<file path="config.mk">
export PLATFORM = asap7
export DESIGN_NAME = fetch_ctrl_flat
export DESIGN_NICKNAME = d
export VERILOG_FILES = /design/src/rtl/fetch_ctrl_if.sv /design/src/rtl/fetch_ctrl.sv /design/src/flat_wrapper.sv
export SDC_FILE = /design/constraint.sdc
export NUM_CORES = 1
export LEC_CHECK = 0
export BUFFER_PORTS_ARGS = -buffer_cell BUFx2_ASAP7_75t_R
export CORE_MARGIN = 1.2
export CORE_UTILIZATION = 40
export CORNER = TC
export DETAILED_ROUTE_END_ITERATION = 6
export PLACE_DENSITY = 0.67
export SLEW_MARGIN = 20
export SYNTH_ARGS = -nofsm -noshare
export SYNTH_HDL_FRONTEND = slang
export SYNTH_SLANG_ARGS = --single-unit
export TNS_END_PERCENT = 100
</file>
<file path="constraint.sdc">
# times in ps, capacitances in fF
create_clock -name clk -period 349 [get_ports clk]
set_input_delay 17.45 -clock clk [delete_from_list [all_inputs] [get_ports clk]]
set_output_delay 17.45 -clock clk [all_outputs]
set_load 1 [all_outputs]
</file>
<file path="src/rtl/fetch_ctrl_if.sv">
// Fetch-stage bundle: control inputs from hazard/decode/CP0, instruction
// memory port and the IF/ID-facing outputs of fetch_ctrl.
interface fetch_ctrl_if;
  logic        stall;
  logic        br_valid;
  logic [31:0] br_target;
  logic        exc_req;
  logic        eret_req;
  logic [31:0] epc;
  logic [31:0] im_addr;
  logic [31:0] im_instr;
  logic [31:0] if_pc;
  logic [31:0] if_instr;
  logic        if_valid;
  logic        if_exc;
  logic [4:0]  if_exccode;
  logic [31:0] fetch_cnt;

  modport master (
    output stall, br_valid, br_target, exc_req, eret_req, epc, im_instr,
    input  im_addr, if_pc, if_instr, if_valid, if_exc, if_exccode, fetch_cnt
  );

  modport slave (
    input  stall, br_valid, br_target, exc_req, eret_req, epc, im_instr,
    output im_addr, if_pc, if_instr, if_valid, if_exc, if_exccode, fetch_cnt
  );
endinterface

</file>
<file path="src/rtl/fetch_ctrl.sv">
// Instruction-fetch sequencer: owns the fetch PC, picks the next PC from
// sequential/branch/exception/eret sources and flags faulting fetch addresses.
module fetch_ctrl #(
  parameter logic [31:0] RESET_PC   = 32'h0000_3000,
  parameter logic [31:0] HANDLER_PC = 32'h0000_4180,
  parameter logic [31:0] IM_LO      = 32'h0000_3000,
  parameter logic [31:0] IM_HI      = 32'h0000_4ffc
) (
  input  logic         clk,
  input  logic         reset,
  fetch_ctrl_if.slave  bus
);

  typedef enum logic [1:0] {
    BOOT  = 2'd0,
    RUN   = 2'd1,
    REDIR = 2'd2
  } state_e;

  state_e      state_q, state_d;
  logic [31:0] pc_q, pc_d;
  logic [31:0] cnt_q, cnt_d;
  logic        valid_q, valid_d;
  logic        fault_s;

  function automatic logic addr_fault(input logic [31:0] addr);
    return (addr[1:0] != 2'b00) || (addr < IM_LO) || (addr > IM_HI);
  endfunction

  // Next-state, next-PC and fetch-counter selection.
  always_comb begin
    state_d = state_q;
    pc_d    = pc_q;
    cnt_d   = cnt_q;
    valid_d = valid_q;
    case (state_q)
      BOOT: begin
        state_d = RUN;
        valid_d = 1'b1;
      end
      RUN, REDIR: begin
        valid_d = 1'b1;
        if (!bus.stall && valid_q) begin
          cnt_d = cnt_q + 32'd1;
        end else begin
          cnt_d = cnt_q;
        end
        // Redirects overrule stall; a branch seen under stall is dropped.
        if (bus.exc_req) begin
          pc_d    = HANDLER_PC;
          state_d = REDIR;
        end else if (bus.eret_req) begin
          pc_d    = bus.epc;
          state_d = REDIR;
        end else if (bus.stall) begin
          pc_d    = pc_q;
          state_d = RUN;
        end else if (bus.br_valid) begin
          pc_d    = bus.br_target;
          state_d = RUN;
        end else begin
          pc_d    = pc_q + 32'd4;
          state_d = RUN;
        end
      end
      default: begin
        state_d = BOOT;
        pc_d    = RESET_PC;
        valid_d = 1'b0;
      end
    endcase
  end

  // Sequencer state, PC and counter registers.
  always_ff @(posedge clk or posedge reset) begin
    if (reset) begin
      state_q <= BOOT;
      pc_q    <= RESET_PC;
      cnt_q   <= 32'd0;
      valid_q <= 1'b0;
    end else begin
      state_q <= state_d;
      pc_q    <= pc_d;
      cnt_q   <= cnt_d;
      valid_q <= valid_d;
    end
  end

  assign fault_s        = addr_fault(pc_q);
  assign bus.im_addr    = pc_q;
  assign bus.if_pc      = pc_q;
  assign bus.if_valid   = valid_q;
  assign bus.if_exc     = valid_q && fault_s;
  assign bus.if_exccode = (valid_q && fault_s) ? 5'd4 : 5'd0;
  assign bus.if_instr   = (valid_q && !fault_s) ? bus.im_instr : 32'd0;
  assign bus.fetch_cnt  = cnt_q;

endmodule

</file>
<file path="src/flat_wrapper.sv">
// flat-port wrapper written by rule: the top's interface ports become plain ports
module fetch_ctrl_flat 
#(
  parameter logic [31:0] RESET_PC   = 32'h0000_3000,
  parameter logic [31:0] HANDLER_PC = 32'h0000_4180,
  parameter logic [31:0] IM_LO      = 32'h0000_3000,
  parameter logic [31:0] IM_HI      = 32'h0000_4ffc
)
  (clk, reset, bus_stall, bus_br_valid, bus_br_target, bus_exc_req, bus_eret_req, bus_epc, bus_im_instr, bus_im_addr, bus_if_pc, bus_if_instr, bus_if_valid, bus_if_exc, bus_if_exccode, bus_fetch_cnt);
  fetch_ctrl_if bus_i ();
  input  logic clk;
  input  logic reset;
  input wire logic [$bits(bus_i.stall)-1:0] bus_stall;
  input wire logic [$bits(bus_i.br_valid)-1:0] bus_br_valid;
  input wire logic [$bits(bus_i.br_target)-1:0] bus_br_target;
  input wire logic [$bits(bus_i.exc_req)-1:0] bus_exc_req;
  input wire logic [$bits(bus_i.eret_req)-1:0] bus_eret_req;
  input wire logic [$bits(bus_i.epc)-1:0] bus_epc;
  input wire logic [$bits(bus_i.im_instr)-1:0] bus_im_instr;
  output wire logic [$bits(bus_i.im_addr)-1:0] bus_im_addr;
  output wire logic [$bits(bus_i.if_pc)-1:0] bus_if_pc;
  output wire logic [$bits(bus_i.if_instr)-1:0] bus_if_instr;
  output wire logic [$bits(bus_i.if_valid)-1:0] bus_if_valid;
  output wire logic [$bits(bus_i.if_exc)-1:0] bus_if_exc;
  output wire logic [$bits(bus_i.if_exccode)-1:0] bus_if_exccode;
  output wire logic [$bits(bus_i.fetch_cnt)-1:0] bus_fetch_cnt;
  assign bus_i.stall = bus_stall;
  assign bus_i.br_valid = bus_br_valid;
  assign bus_i.br_target = bus_br_target;
  assign bus_i.exc_req = bus_exc_req;
  assign bus_i.eret_req = bus_eret_req;
  assign bus_i.epc = bus_epc;
  assign bus_i.im_instr = bus_im_instr;
  assign bus_im_addr = bus_i.im_addr;
  assign bus_if_pc = bus_i.if_pc;
  assign bus_if_instr = bus_i.if_instr;
  assign bus_if_valid = bus_i.if_valid;
  assign bus_if_exc = bus_i.if_exc;
  assign bus_if_exccode = bus_i.if_exccode;
  assign bus_fetch_cnt = bus_i.fetch_cnt;
  fetch_ctrl #(.RESET_PC(RESET_PC), .HANDLER_PC(HANDLER_PC), .IM_LO(IM_LO), .IM_HI(IM_HI)) u_core (.clk(clk), .reset(reset), .bus(bus_i));
endmodule
</file>
==> impl.org, run 1 <==
** Timing
- Final hold violation count :: 0
- The number of pins with negative max-slew slack in the final report was 0.
- Final worst-path cycle share :: 98.1%
- Setup skew after layout :: 3.77 ps
- At the pin with the least slew margin, the transition time is 142 ps.
- In this run the tightest slew margin relative to its limit is 55.7%.
- After layout, the minimum clock period comes to 342 ps.
- Final setup margin :: 6.54 ps
- Count of endpoints failing setup in the final report :: 0
- Max Fclk :: 2920 MHz
- RSZ-0062 raised after global routing :: yes
- On the final layout, the worst hold slack is 2.13 ps.

** Placed design
- Placed inst area :: 91.2 um^2
- Pre-CTS setup slack :: 29.8 ps
- The count of buffers added on input and output ports is 232.
- The congestion estimate from routability-driven global placement came to 0.581.
- Cell total after placement :: 911
- Detailed-placement wirelength estimate :: 1.64 mm

** Logic synthesis
- In this run, synthesis produced a sequential element count of 67.
- The mapped netlist covers 71.4 um^2.
- Register area share after synthesis :: 35.6%
- In this run the biggest area consumer among cell types represents 35.6% of the synthesized area.
- The synthesized design spends more area on one cell type than any other, namely DFFASRHQNx1_ASAP7_75t_R.
- Number of warnings printed during yosys synthesis :: 1
- Dominant cell by count in the synthesized netlist :: INVx1_ASAP7_75t_R
- Avg Synthesized Cell Area :: 0.128 um^2
- Counting every instance in the synthesized netlist gives 557.
- FFs w/ async S/R, synth :: 100%
- Yosys attributes the largest share of cell area to DFFASRHQNx1_ASAP7_75t_R (36%), XNOR2x2_ASAP7_75t_R (6.3%), BUFx2_ASAP7_75t_R (6.2%).
- By count the netlist is led by INVx1_ASAP7_75t_R (84), DFFASRHQNx1_ASAP7_75t_R (67), BUFx2_ASAP7_75t_R (61).
- Most used flip-flop cell after synthesis :: DFFASRHQNx1_ASAP7_75t_R
- The number of different library cells used by synthesis comes to 35.

** GRT
- Sum of overflow across all layers after global routing :: 0
- The number of global-route vias before repair was 6,208.
- Global routing used 9.78% of the available tracks.
- Maximum number of pins on one net before global-route repair :: 33
- The first global-routing pass estimated 3.13 mm of wire.

** Clock network
- CTS tree :: done
- Clock sink total :: 67
- Clock transition at the register clock pins on the worst setup and hold paths after CTS :: 22 ps
- The clock tree synthesis step divided the H-tree into 3 levels.
- Number of buffers between clock root and the deepest sink :: 2
- Clock tree root buffer cell :: BUFx4_ASAP7_75t_R
- The clock reaches the later pin of the worst-skew pair after 63 ps.
- In this run, CTS created clock tree buffers numbering 9.

** Critical path
- Of all nets on the critical path, the largest fanout is 16.
- Worst setup SP type :: flip-flop
- Endpoint arrival time on the critical path :: 325 ps
- Worst Path Class, Setup :: flip-flop to output port
- Setup slack on the worst reg-to-reg path comes out at 22 ps.
- The slowest stage of the critical path is the DFFASRHQNx1_ASAP7_75t_R cell.
- Largest stage delay on the critical path :: 71 ps
- List of cells traversed by the critical path :: AND4x1, AND4x1, AND4x2, BUFx6f, AND2x2, BUFx2
- STA classifies the critical path endpoint as an output port.
- Worst-case reg-to-reg path depth :: 6
- Critical Path RT :: 332 ps
- By instance count, the cell type seen most on the critical path is AND4x1_ASAP7_75t_R.

** Floorplanning
- Row generation in the floorplan step produced 48 rows.
- The die is 15.8 um wide.
- Effective utilization at floorplan :: 41.5%
- During I/O placement, the number of pins put on the boundary was 237.
- Core Region :: 172 um^2
- Die outline area :: 248 um^2
- Die height :: 15.8 um

** Flow run
- Across the run, the number of max-cap violations was 0.

** Layout
- In the final layout, the multi-input gates occupy 37.5 um^2.
- 0 antenna diodes ended up in the layout.
- Final-stage net count :: 961
- Filler Cell Count :: 950
- The post-route netlist has 51.2% of its cells at a drive strength greater than 1.
- The finished cells cover 95.6 um^2.
- For this run, the number of standard cells in the final layout without fillers is 958.
- The sequential cells in the finished layout cover a total of 25.4 um^2.
- Layout overhead on the synthesized area :: 33.8%

** Min path
- Counting instances, the worst hold path has a depth of 4.
- In this run the worst hold path is classified as primary input to flip-flop.

** Drt
- Detailed-route DRC error count :: 0
- Final routed wire length divided by cell count :: 2.15 um
- Iteration-0 DRC Markers :: 151
- Summed over all layers, the routed wires come to 2.06 mm.
- Number of iterations in the first detailed-routing pass :: 4
- In this run the remaining antenna-violating nets after routing total 0.
- Via-per-instance ratio :: 6.84
- Count of vias placed by the detailed router :: 6,553

** Power and ir drop
- For this design the static power due to leakage is 73.7 nW.
- The worst-case IR drop observed on VDD is 3.14 mV.
- Power density relative to cell area :: 13,600 nW/um^2

** Status
- Status :: finished clean
[critical path: cells and delay by family (launching register included)]
family / cells / cell delay (ps)
buffers and inverters: 2 / 44
flip-flops: 1 / 71
AND/OR/NAND/NOR: 4 / 143
[repair_timing]
| action | 4_1_cts | 5_1_grt |
|---|---|---|
| endpoints found under the setup margin | 32 | 32 |
| pin swaps | 0 | 1 |
| gates cloned | 0 | 1 |
| endpoints found under the hold margin | 34 | 3 |
| hold buffers | 18 | 3 |
| setup buffers | 6 | 5 |
| gates resized for setup | 4 | 4 |
[registers in the layout, summed over array words and instances (netlist names)]
name                  flops
u_core.state_q            2
u_core.bus.fetch_cnt     32
u_core.bus.if_valid       1
u_core.bus.if_pc         32
[final cells by class]
cell class,instances,area share (%)
clock inverters,1,0.0763
inverters,84,3.88
tie cells,71,3.25
clock buffers,13,1.65
repair buffers,285,22.4
well taps,96,2.93
flip-flops and latches,67,26.6
multi-input cells,341,39.3
[power breakdown]
| part | leakage [nW] | internal, W | switching, W |
|---|---|---|---|
| sequential | 11.3 | 0.000312 | 0.0000692 |
| clock | 2.07 | 0.0000836 | 0.0000775 |
| combinational | 60.3 | 0.000391 | 0.000366 |
| total | 73.7 | 0.000787 | 0.000513 |
[placed cells by master (no fill, tap or decap), types with 3 or more instances in the layout]
cell type / synthesis / final
OA21x2_ASAP7_75t_R: 14 / 14
OR2x2_ASAP7_75t_R: 18 / 18
AND4x1_ASAP7_75t_R: 10 / 9
INVx1_ASAP7_75t_R: 84 / 82
MAJx2_ASAP7_75t_R: 3 / 3
AO21x1_ASAP7_75t_R: 28 / 28
AOI21x1_ASAP7_75t_R: 5 / 5
NAND2x1_ASAP7_75t_R: 4 / 4
OA211x2_ASAP7_75t_R: 18 / 18
XNOR2x2_ASAP7_75t_R: 28 / 28
TIELOx1_ASAP7_75t_R: 1 / 4
NOR2x1_ASAP7_75t_R: 11 / 11
AND3x1_ASAP7_75t_R: 11 / 11
OR4x1_ASAP7_75t_R: 24 / 24
OA22x2_ASAP7_75t_R: 3 / 3
OAI22x1_ASAP7_75t_R: 5 / 5
BUFx4_ASAP7_75t_R: 0 / 9
AO32x1_ASAP7_75t_R: 5 / 5
AND2x2_ASAP7_75t_R: 48 / 48
DFFASRHQNx1_ASAP7_75t_R: 67 / 67
BUFx2_ASAP7_75t_R: 61 / 254
OR5x1_ASAP7_75t_R: 12 / 12
AO221x1_ASAP7_75t_R: 11 / 11
OAI21x1_ASAP7_75t_R: 14 / 14
AND5x1_ASAP7_75t_R: 3 / 3
AO211x2_ASAP7_75t_R: 3 / 3
XNOR2x1_ASAP7_75t_R: 3 / 3
AO22x1_ASAP7_75t_R: 14 / 14
OR3x1_ASAP7_75t_R: 39 / 39
BUFx3_ASAP7_75t_R: 0 / 30
TIEHIx1_ASAP7_75t_R: 1 / 67
[through the flow]
stage / total power (W) / TNS (ps) / util, %
3_3_place_gp: 0.00110 / 0 / 53.0
6_report: 0.00130 / 0 / 55.5
3_5_place_dp: 0.00111 / 0 / 53.0
4_1_cts: 0.00129 / 0 / 55.0
2_1_floorplan: 0.000899 / 0 / -
5_1_grt: 0.00135 / -41.9 / 55.5
[per-layer routing]
layer / wire (um) / up-vias / GRT usage (%)
M6: 0 / 0 / 0
M3: 968 / 529 / 19.9
M7: 0 / - / 0
M2: 711 / 3445 / 20.4
M4: 233 / 153 / 3.53
M1: - / 2426 / -
M5: 144 / 0 / 3.91
[cell families after synthesis]
| kind of cell | Yosys count | share of synthesized area (%) |
|---|---|---|
| AOI/OAI and AO/OA | 124 | 20.9 |
| xor gates and xnor gates | 33 | 7.47 |
| adders and majority gates | 3 | 0.551 |
| buffers and inverters | 147 | 11.8 |
| DFF | 67 | 35.6 |
| other | 2 | 0.122 |
| and+or+nand+nor | 181 | 23.6 |
[final timing paths]
check / to / from
setup / recovery: bus_if_instr[20] / u_core.bus.if_pc[24]
hold / removal: u_core.bus.if_pc[20] / bus_epc[20]
setup reg to reg: u_core.bus.if_pc[31] / u_core.bus.if_pc[19]
hold reg to reg: u_core.bus.fetch_cnt[31] / u_core.bus.fetch_cnt[31]
max in group asynchronous: u_core.bus.fetch_cnt[28] / reset
min in group asynchronous: u_core.bus.if_pc[11] / reset
(Power assumes the default switching activity.)
==> run 2, diff against run 1 <==
Settings changed: CORE_MARGIN 1.2 to default, CORE_UTILIZATION 40 to 50, PLACE_DENSITY 0.67 to 0.83.
==> impl.org, run 2 (synthesized netlist as in run 1, its figures left out) <==
** Layout
- Measured on the finished design, the core utilization comes to 68.7%.
- The library cell used most frequently in the layout, excluding fill and tap cells, is BUFx2_ASAP7_75t_R.
- The net count of the finished layout is 953.
- Cells with a size suffix above 1 make up 50.8% of the layout.
- Summing all non-filler instances in the final layout gives an area of 94.8 um^2.
- Relative to the synthesized area, the layout overhead comes to 32.7%.
- The layout has 698 filler cells.
- In the layout the commonest cells are BUFx2_ASAP7_75t_R (249), INVx1_ASAP7_75t_R (81), DFFASRHQNx1_ASAP7_75t_R (67), TIEHIx1_ASAP7_75t_R (67), AND2x2_ASAP7_75t_R (48).
- The number of antenna diodes in the final layout is 0.

** Timing
- Setup skew after layout :: 4.10 ps
- Relative slew slack :: 52.6%
- Summed over all failing endpoints, the final setup total negative slack is 0 ps.
- Setup violations remaining at the end of the flow were counted as 0.
- Dividing the final minimum period by the clock period gives 98.3%.
- For the pin with the worst max-slew slack, the measured transition is 152 ps.
- Max Fclk :: 2910 MHz
- Across all hold checks on the routed design, the worst slack comes to 2.11 ps.
- Final hold violation count :: 0
- Pins Over Slew Limit :: 0
- After layout, the worst setup slack is 5.89 ps.
- Clock period minus worst slack :: 343 ps
- RSZ-0062 raised after global routing :: yes

** Clock network
- For the worst-skew pair, the clock arrives at the later sink with an insertion delay of 63 ps.
- The longest clock path from root to sink contains 2 buffers.
- Clock tree root buffer cell :: BUFx4_ASAP7_75t_R
- H-tree levels :: 3
- CTS tree :: done
- In this run, CTS created clock tree buffers numbering 9.
- For this design, the sink count on the clock tree is 67.
- Clock transition at the register clock pins on the worst setup and hold paths after CTS :: 20 ps

** Critical path
- Of all nets on the critical path, the largest fanout is 16.
- At the worst endpoint, the arrival time is 326 ps.
- The critical path is of the flip-flop to output port type.
- Critical Path Slowest Stage Cell :: DFFASRHQNx1_ASAP7_75t_R
- For the worst setup path, the data required time is 332 ps.
- Worst-case reg-to-reg path depth :: 5
- The worst setup path is captured at an output port.
- Worst setup SP type :: flip-flop
- In this design, the stage delay of the slowest critical-path cell is 71 ps.
- List of cells traversed by the critical path :: BUFx3, AND3x1, OA21x2, AND4x1, BUFx6f, AND2x2, BUFx2
- Setup slack of the worst register-to-register path :: 14 ps

** Drt
- In this run the top signal layer used is M5.
- After detailed routing, the average wire length per cell comes to 2.11 um.
- Via-per-instance ratio :: 7.03
- Detailed-route DRC error count :: 0
- M4 wire len :: 289 um
- For this block, the routed nets add up to 1.98 mm of wire.
- Iteration-0 DRC Markers :: 189
- The count of nets left with antenna violations once routing finished came out at 0.
- After detailed routing, the M3 layer carries 955 um of wire.
- Count of vias placed by the detailed router :: 6,618
- The first TritonRoute pass finished after 4 iterations.
- For this block, wires on M2 add up to 650 um.

** Floorplanning
- In this run the core area contains 43 standard-cell rows.
- The core region is 138 um^2.
- Die outline area :: 195 um^2
- Die height :: 14.0 um
- For this design the top-level I/O count stands at 237.
- Once the floorplan was initialized, standard cells occupied 51.8% of the core.
- Horizontal die dimension :: 14.0 um

** Power and ir drop
- Peak ir drop on the vdd network :: 4.74 mV
- The clock network accounts for 12.5% of the total power.
- Share of power burned in registers :: 30.0%
- Internal power consumption :: 0.000781 W
- Share of power burned in combinational logic :: 57.5%
- Switching power :: 0.000511 W
- For this design the static power due to leakage is 72.9 nW.
- In this run switching power makes up 39.6% of total power.
- Power density relative to cell area :: 13,600 nW/um^2

** Min path
- Worst hold-check path type :: primary input to flip-flop
- Hold Path Stages :: 4

** Status
- Status :: finished clean

** Placed design
- Detailed-placement wirelength estimate :: 1.57 mm
- Pre-CTS setup slack :: 18.4 ps
- In this run the tool buffered the top-level ports with 232 buffer cells.
- In this run the cell area measured after placement is 90.9 um^2.
- The congestion estimate from routability-driven global placement came to 0.633.

** GRT
- Number of global-route vias before repair :: 6,221
- Total global-route track usage :: 12.0%
- First-pass GRT wire length :: 3.03 mm
- Maximum number of pins on one net before global-route repair :: 38
- Sum of overflow across all layers after global routing :: 0

** Flow run
- MaxCap Viol Count :: 0
-- run 2: final cells by class --
type / count / area [um^2] / area share (%)
tie: 71 / 3.11 / 3.28
clock buffer: 14 / 1.62 / 1.71
sequential: 67 / 25.4 / 26.8
timing repair buffer: 277 / 20.8 / 22.0
multi-input combinational: 341 / 37.5 / 39.6
inverter: 84 / 3.72 / 3.92
clock inverter: 1 / 0.0729 / 0.0769
tap: 86 / 2.51 / 2.65
-- run 2: what timing repair did --
item | CTS | global route
setup buffers | 7 | 3
gates cloned | 0 | 1
gates resized for setup | 3 | 5
pin swaps | 0 | 1
hold buffers | 10 | 5
hold endpoints to repair | 35 | 5
setup endpoints to repair | 32 | 32
-- run 2: final timing paths --
check,end,start
max in group asynchronous,u_core.bus.if_pc[11],reset
worst max register to register,u_core.bus.fetch_cnt[11],u_core.bus.fetch_cnt[1]
worst max-delay path,bus_if_instr[7],u_core.bus.if_pc[13]
worst min register to register,u_core.bus.if_pc[10],u_core.bus.if_pc[10]
worst min-delay path,u_core.bus.if_pc[23],bus_br_target[23]
min in group asynchronous,u_core.bus.if_pc[31],reset
-- run 2: layer usage --
layer	GRT usage, %	vias to the layer above
M1	-	2409
M7	0	-
M2	26.0	3478
M5	3.90	0
M6	0	0
M4	4.57	110
M3	24.5	621
-- run 2: power groups by stage --
stage | registers, W | clock network, W | logic [W]
finish | 0.000388 | 0.000161 | 0.000743
global route | 0.000392 | 0.000169 | 0.000775
CTS | 0.000387 | 0.000162 | 0.000729
detailed placement | 0.000404 | 0 | 0.000694
global placement | 0.000400 | 0 | 0.000684
floorplan | 0.000399 | 0 | 0.000500
-- run 2: stage by stage --
step                      total power [W]  instances
after floorplan                  0.000899        626
after global placement            0.00108        900
after detailed placement          0.00110        900
after CTS                         0.00128        932
after global routing              0.00134        941
final                             0.00129        941
-- run 2: critical path, delay by kind of cell (launching register included) --
kind | cells | cell delay, ps
flip-flops | 1 | 71
AO/OA/AOI/OAI | 1 | 25
buffers and inverters | 3 | 71
AND/OR/NAND/NOR | 3 | 92
==> run 3, diff against run 2 <==
Settings changed: MAX_ROUTING_LAYER from default to M5, PLACE_DENSITY 0.83 to 0.95.
==> impl.org, run 3 (synthesized netlist as in run 1, its figures left out) <==
** Status
- The flow ran to the end, and the final reports show no timing, DRC or antenna violations.

** Critical path
- Worst Path Class, Setup :: flip-flop to output port
- On the worst path, the slowest cell contributes a delay of 73 ps.
- Counting stages on the worst path, the most repeated cell is AND4x1_ASAP7_75t_R.
- For the worst setup path, the data required time is 332 ps.
- Among all stages on the critical path, the largest delay is contributed by DFFASRHQNx1_ASAP7_75t_R.
- Worst setup SP type :: flip-flop
- Worst-case reg-to-reg path depth :: 5
- The worst setup path is captured at an output port.
- The critical path runs through a total of 6 cells.
- Together, buffers and inverters on the worst path number 2.
- Of all nets on the critical path, the largest fanout is 16.
- For the worst setup path, the data arrival time is 323 ps.
- Traced cell by cell, the critical path runs through AND4x1, AND4x1, AND4x2, BUFx6f, AND2x2, BUFx2.
- On the critical path the largest part of the delay comes from simple AND/OR/NAND/NOR gates.

** Timing
- The number of hold-slack violations in the final timing report was 0.
- Slew of the pin with the lowest slew margin :: 190 ps
- The worst path needs 341 ps of the cycle, external delays included.
- Max Fclk :: 2930 MHz
- Count of endpoints failing setup in the final report :: 0
- The number of pins with negative max-slew slack in the final report came to 0.
- Final total negative setup slack :: 0 ps
- Relative slew slack :: 40.6%
- Between clock sinks in the finished design, the worst skew comes to 4.54 ps.
- RSZ-0062 raised after global routing :: no
- After layout, the worst path uses 97.7% of the clock period.

** Floorplanning
- Effective utilization at floorplan :: 51.8%
- The floorplan step defined a die boundary enclosing 195 um^2.
- Horizontal die dimension :: 14.0 um
- Row count :: 43
- Measured along the y axis, the die boundary spans 14.0 um.
- 237 I/O pins were placed.
- Core Region :: 138 um^2

** Placed design
- Number of buffers added on ports :: 232
- Gpl congestion :: 0.659
- Summed over all nets, the half-perimeter wirelength after detailed placement is 1.51 mm.

** Clock network
- The later pin in the worst-skew pair is clocked with a latency of 64 ps.
- Clock sink total :: 67
- In this run, CTS created clock tree buffers numbering 9.
- Number of buffers between clock root and the deepest sink :: 2
- The H-tree generated during clock tree synthesis spans 3 levels.
- TritonCTS built the clock tree.
- The tree is rooted in a BUFx4_ASAP7_75t_R.
- After clock tree synthesis, the clock-pin slew on the worst setup and hold paths is 25 ps.

** Power and ir drop
- The analysis attributes to cell leakage a power of 73.1 nW.
- Peak ir drop on the vdd network :: 5.34 mV
- Power density relative to cell area :: 13,600 nW/um^2

** GRT
- Global routing used 15.2% of the available tracks.
- The number of global-route vias before repair was 6,099.
- Sum of overflow across all layers after global routing :: 0
- Maximum number of pins on one net before global-route repair :: 41
- The first global-routing pass estimated 2.96 mm of wire.

** Drt
- In this run, the number of DRC markers left after iteration 0 of detailed routing was 108.
- Detailed-route DRC error count :: 0
- The first detailed-routing pass ran for 4 iterations.
- The final route contains 6,523 vias.
- Wire segments on M3 add up to 866 um in the final route.
- Total detailed-routing wirelength :: 1.91 mm
- M4 wire len :: 318 um
- Wl on M2 :: 643 um
- Using the TritonRoute via totals, the vias-per-cell ratio works out to 6.91.
- Residual antenna-violating net count after detailed routing :: 0
- Dividing the detail-routed wire length by the instance count gives 2.02 um.

** Layout
- The repair_antennas step left the layout with diodes totalling 0.
- Layout overhead on the synthesized area :: 33.2%
- The post-route netlist has 51.0% of its cells at a drive strength greater than 1.
- The library cell used most frequently in the layout, excluding fill and tap cells, is BUFx2_ASAP7_75t_R.
- For this run, the post-layout net count is 955.
- The top cell types in the final layout, fill and taps aside, are BUFx2_ASAP7_75t_R (249), INVx1_ASAP7_75t_R (82), DFFASRHQNx1_ASAP7_75t_R (67), TIEHIx1_ASAP7_75t_R (67), AND2x2_ASAP7_75t_R (47).
- Measured on the finished design, the core utilization comes to 69.0%.

** Min path
- Along the worst hold path, the cell count comes to 4.
- In this run the worst hold path is classified as primary input to flip-flop.

** Flow run
- MaxCap Viol Count :: 0
==> run 3: changes by cell type in the layout (fill, tap and decap cells not counted), sizes merged <==
cell     change
INV          +4
CKINVDC      +1
BUF          -2
==> run 3: stage by stage <==
stage / hold slack [ps] / std cells / setup WS [ps] / cell area (um^2) / power (W)
after floorplan: 41.3 / 626 / 17.7 / 74.4 / 0.000899
after global placement: 63.9 / 900 / 17.0 / 90.9 / 0.00109
after detailed placement: 64.5 / 900 / 11.6 / 90.9 / 0.00110
after CTS: 1.28 / 943 / 1.61 / 94.9 / 0.00128
after global routing: 0.189 / 944 / 0.474 / 95.2 / 0.00134
final: 1.73 / 944 / 8.18 / 95.2 / 0.00129
==> run 3: layer usage <==
layer  share of wire, %  vias to the layer above  track usage [%]
M1                    -                     2416                -
M2                   34                     3354             27.0
M3                   45                      657             22.5
M4                   17                       96             4.37
M5                  4.1                        0             3.51
M6                    0                        0                -
M7                    0                        -                -
==> run 3: worst paths after layout <==
kind                                         start                        to  slack, ps
min in group asynchronous                    reset       u_core.bus.if_pc[1]          9
max                           u_core.bus.if_pc[24]           bus_if_instr[3]          8
min                                    bus_epc[23]      u_core.bus.if_pc[23]          2
max in group asynchronous                    reset   u_core.bus.fetch_cnt[8]        234
max reg2reg                u_core.bus.fetch_cnt[2]  u_core.bus.fetch_cnt[11]         12
min reg2reg                   u_core.bus.if_pc[10]      u_core.bus.if_pc[10]         65
==> run 3: timing repair <==
action,CTS,global route
hold buffers,17,0
setup buffers,10,0
resized for setup,3,7
setup endpoints to repair,32,33
pin swaps,0,2
cloned,0,1
hold endpoints to repair,47,0
==> run 3: power breakdown <==
group          switching, W  internal, W
Sequential        0.0000700     0.000312
Combinational      0.000361     0.000388
Clock             0.0000939    0.0000658
==> run 3: final cells by class <==
type	count	area, um^2
clock buffer	10	1.09
tap	86	2.51
multi-input combinational	341	37.6
fill	659	42.8
clock inverter	6	0.787
inverter	84	3.70
tie	71	3.11
timing repair buffer	279	21.0
sequential	67	25.4
==> run 3: worst min-delay path, cell delays in order <==
cell and delay [ps]:
BUFx2_ASAP7_75t_R 15, INVx1_ASAP7_75t_R 6, AO221x1_ASAP7_75t_R 32, OAI22x1_ASAP7_75t_R 11
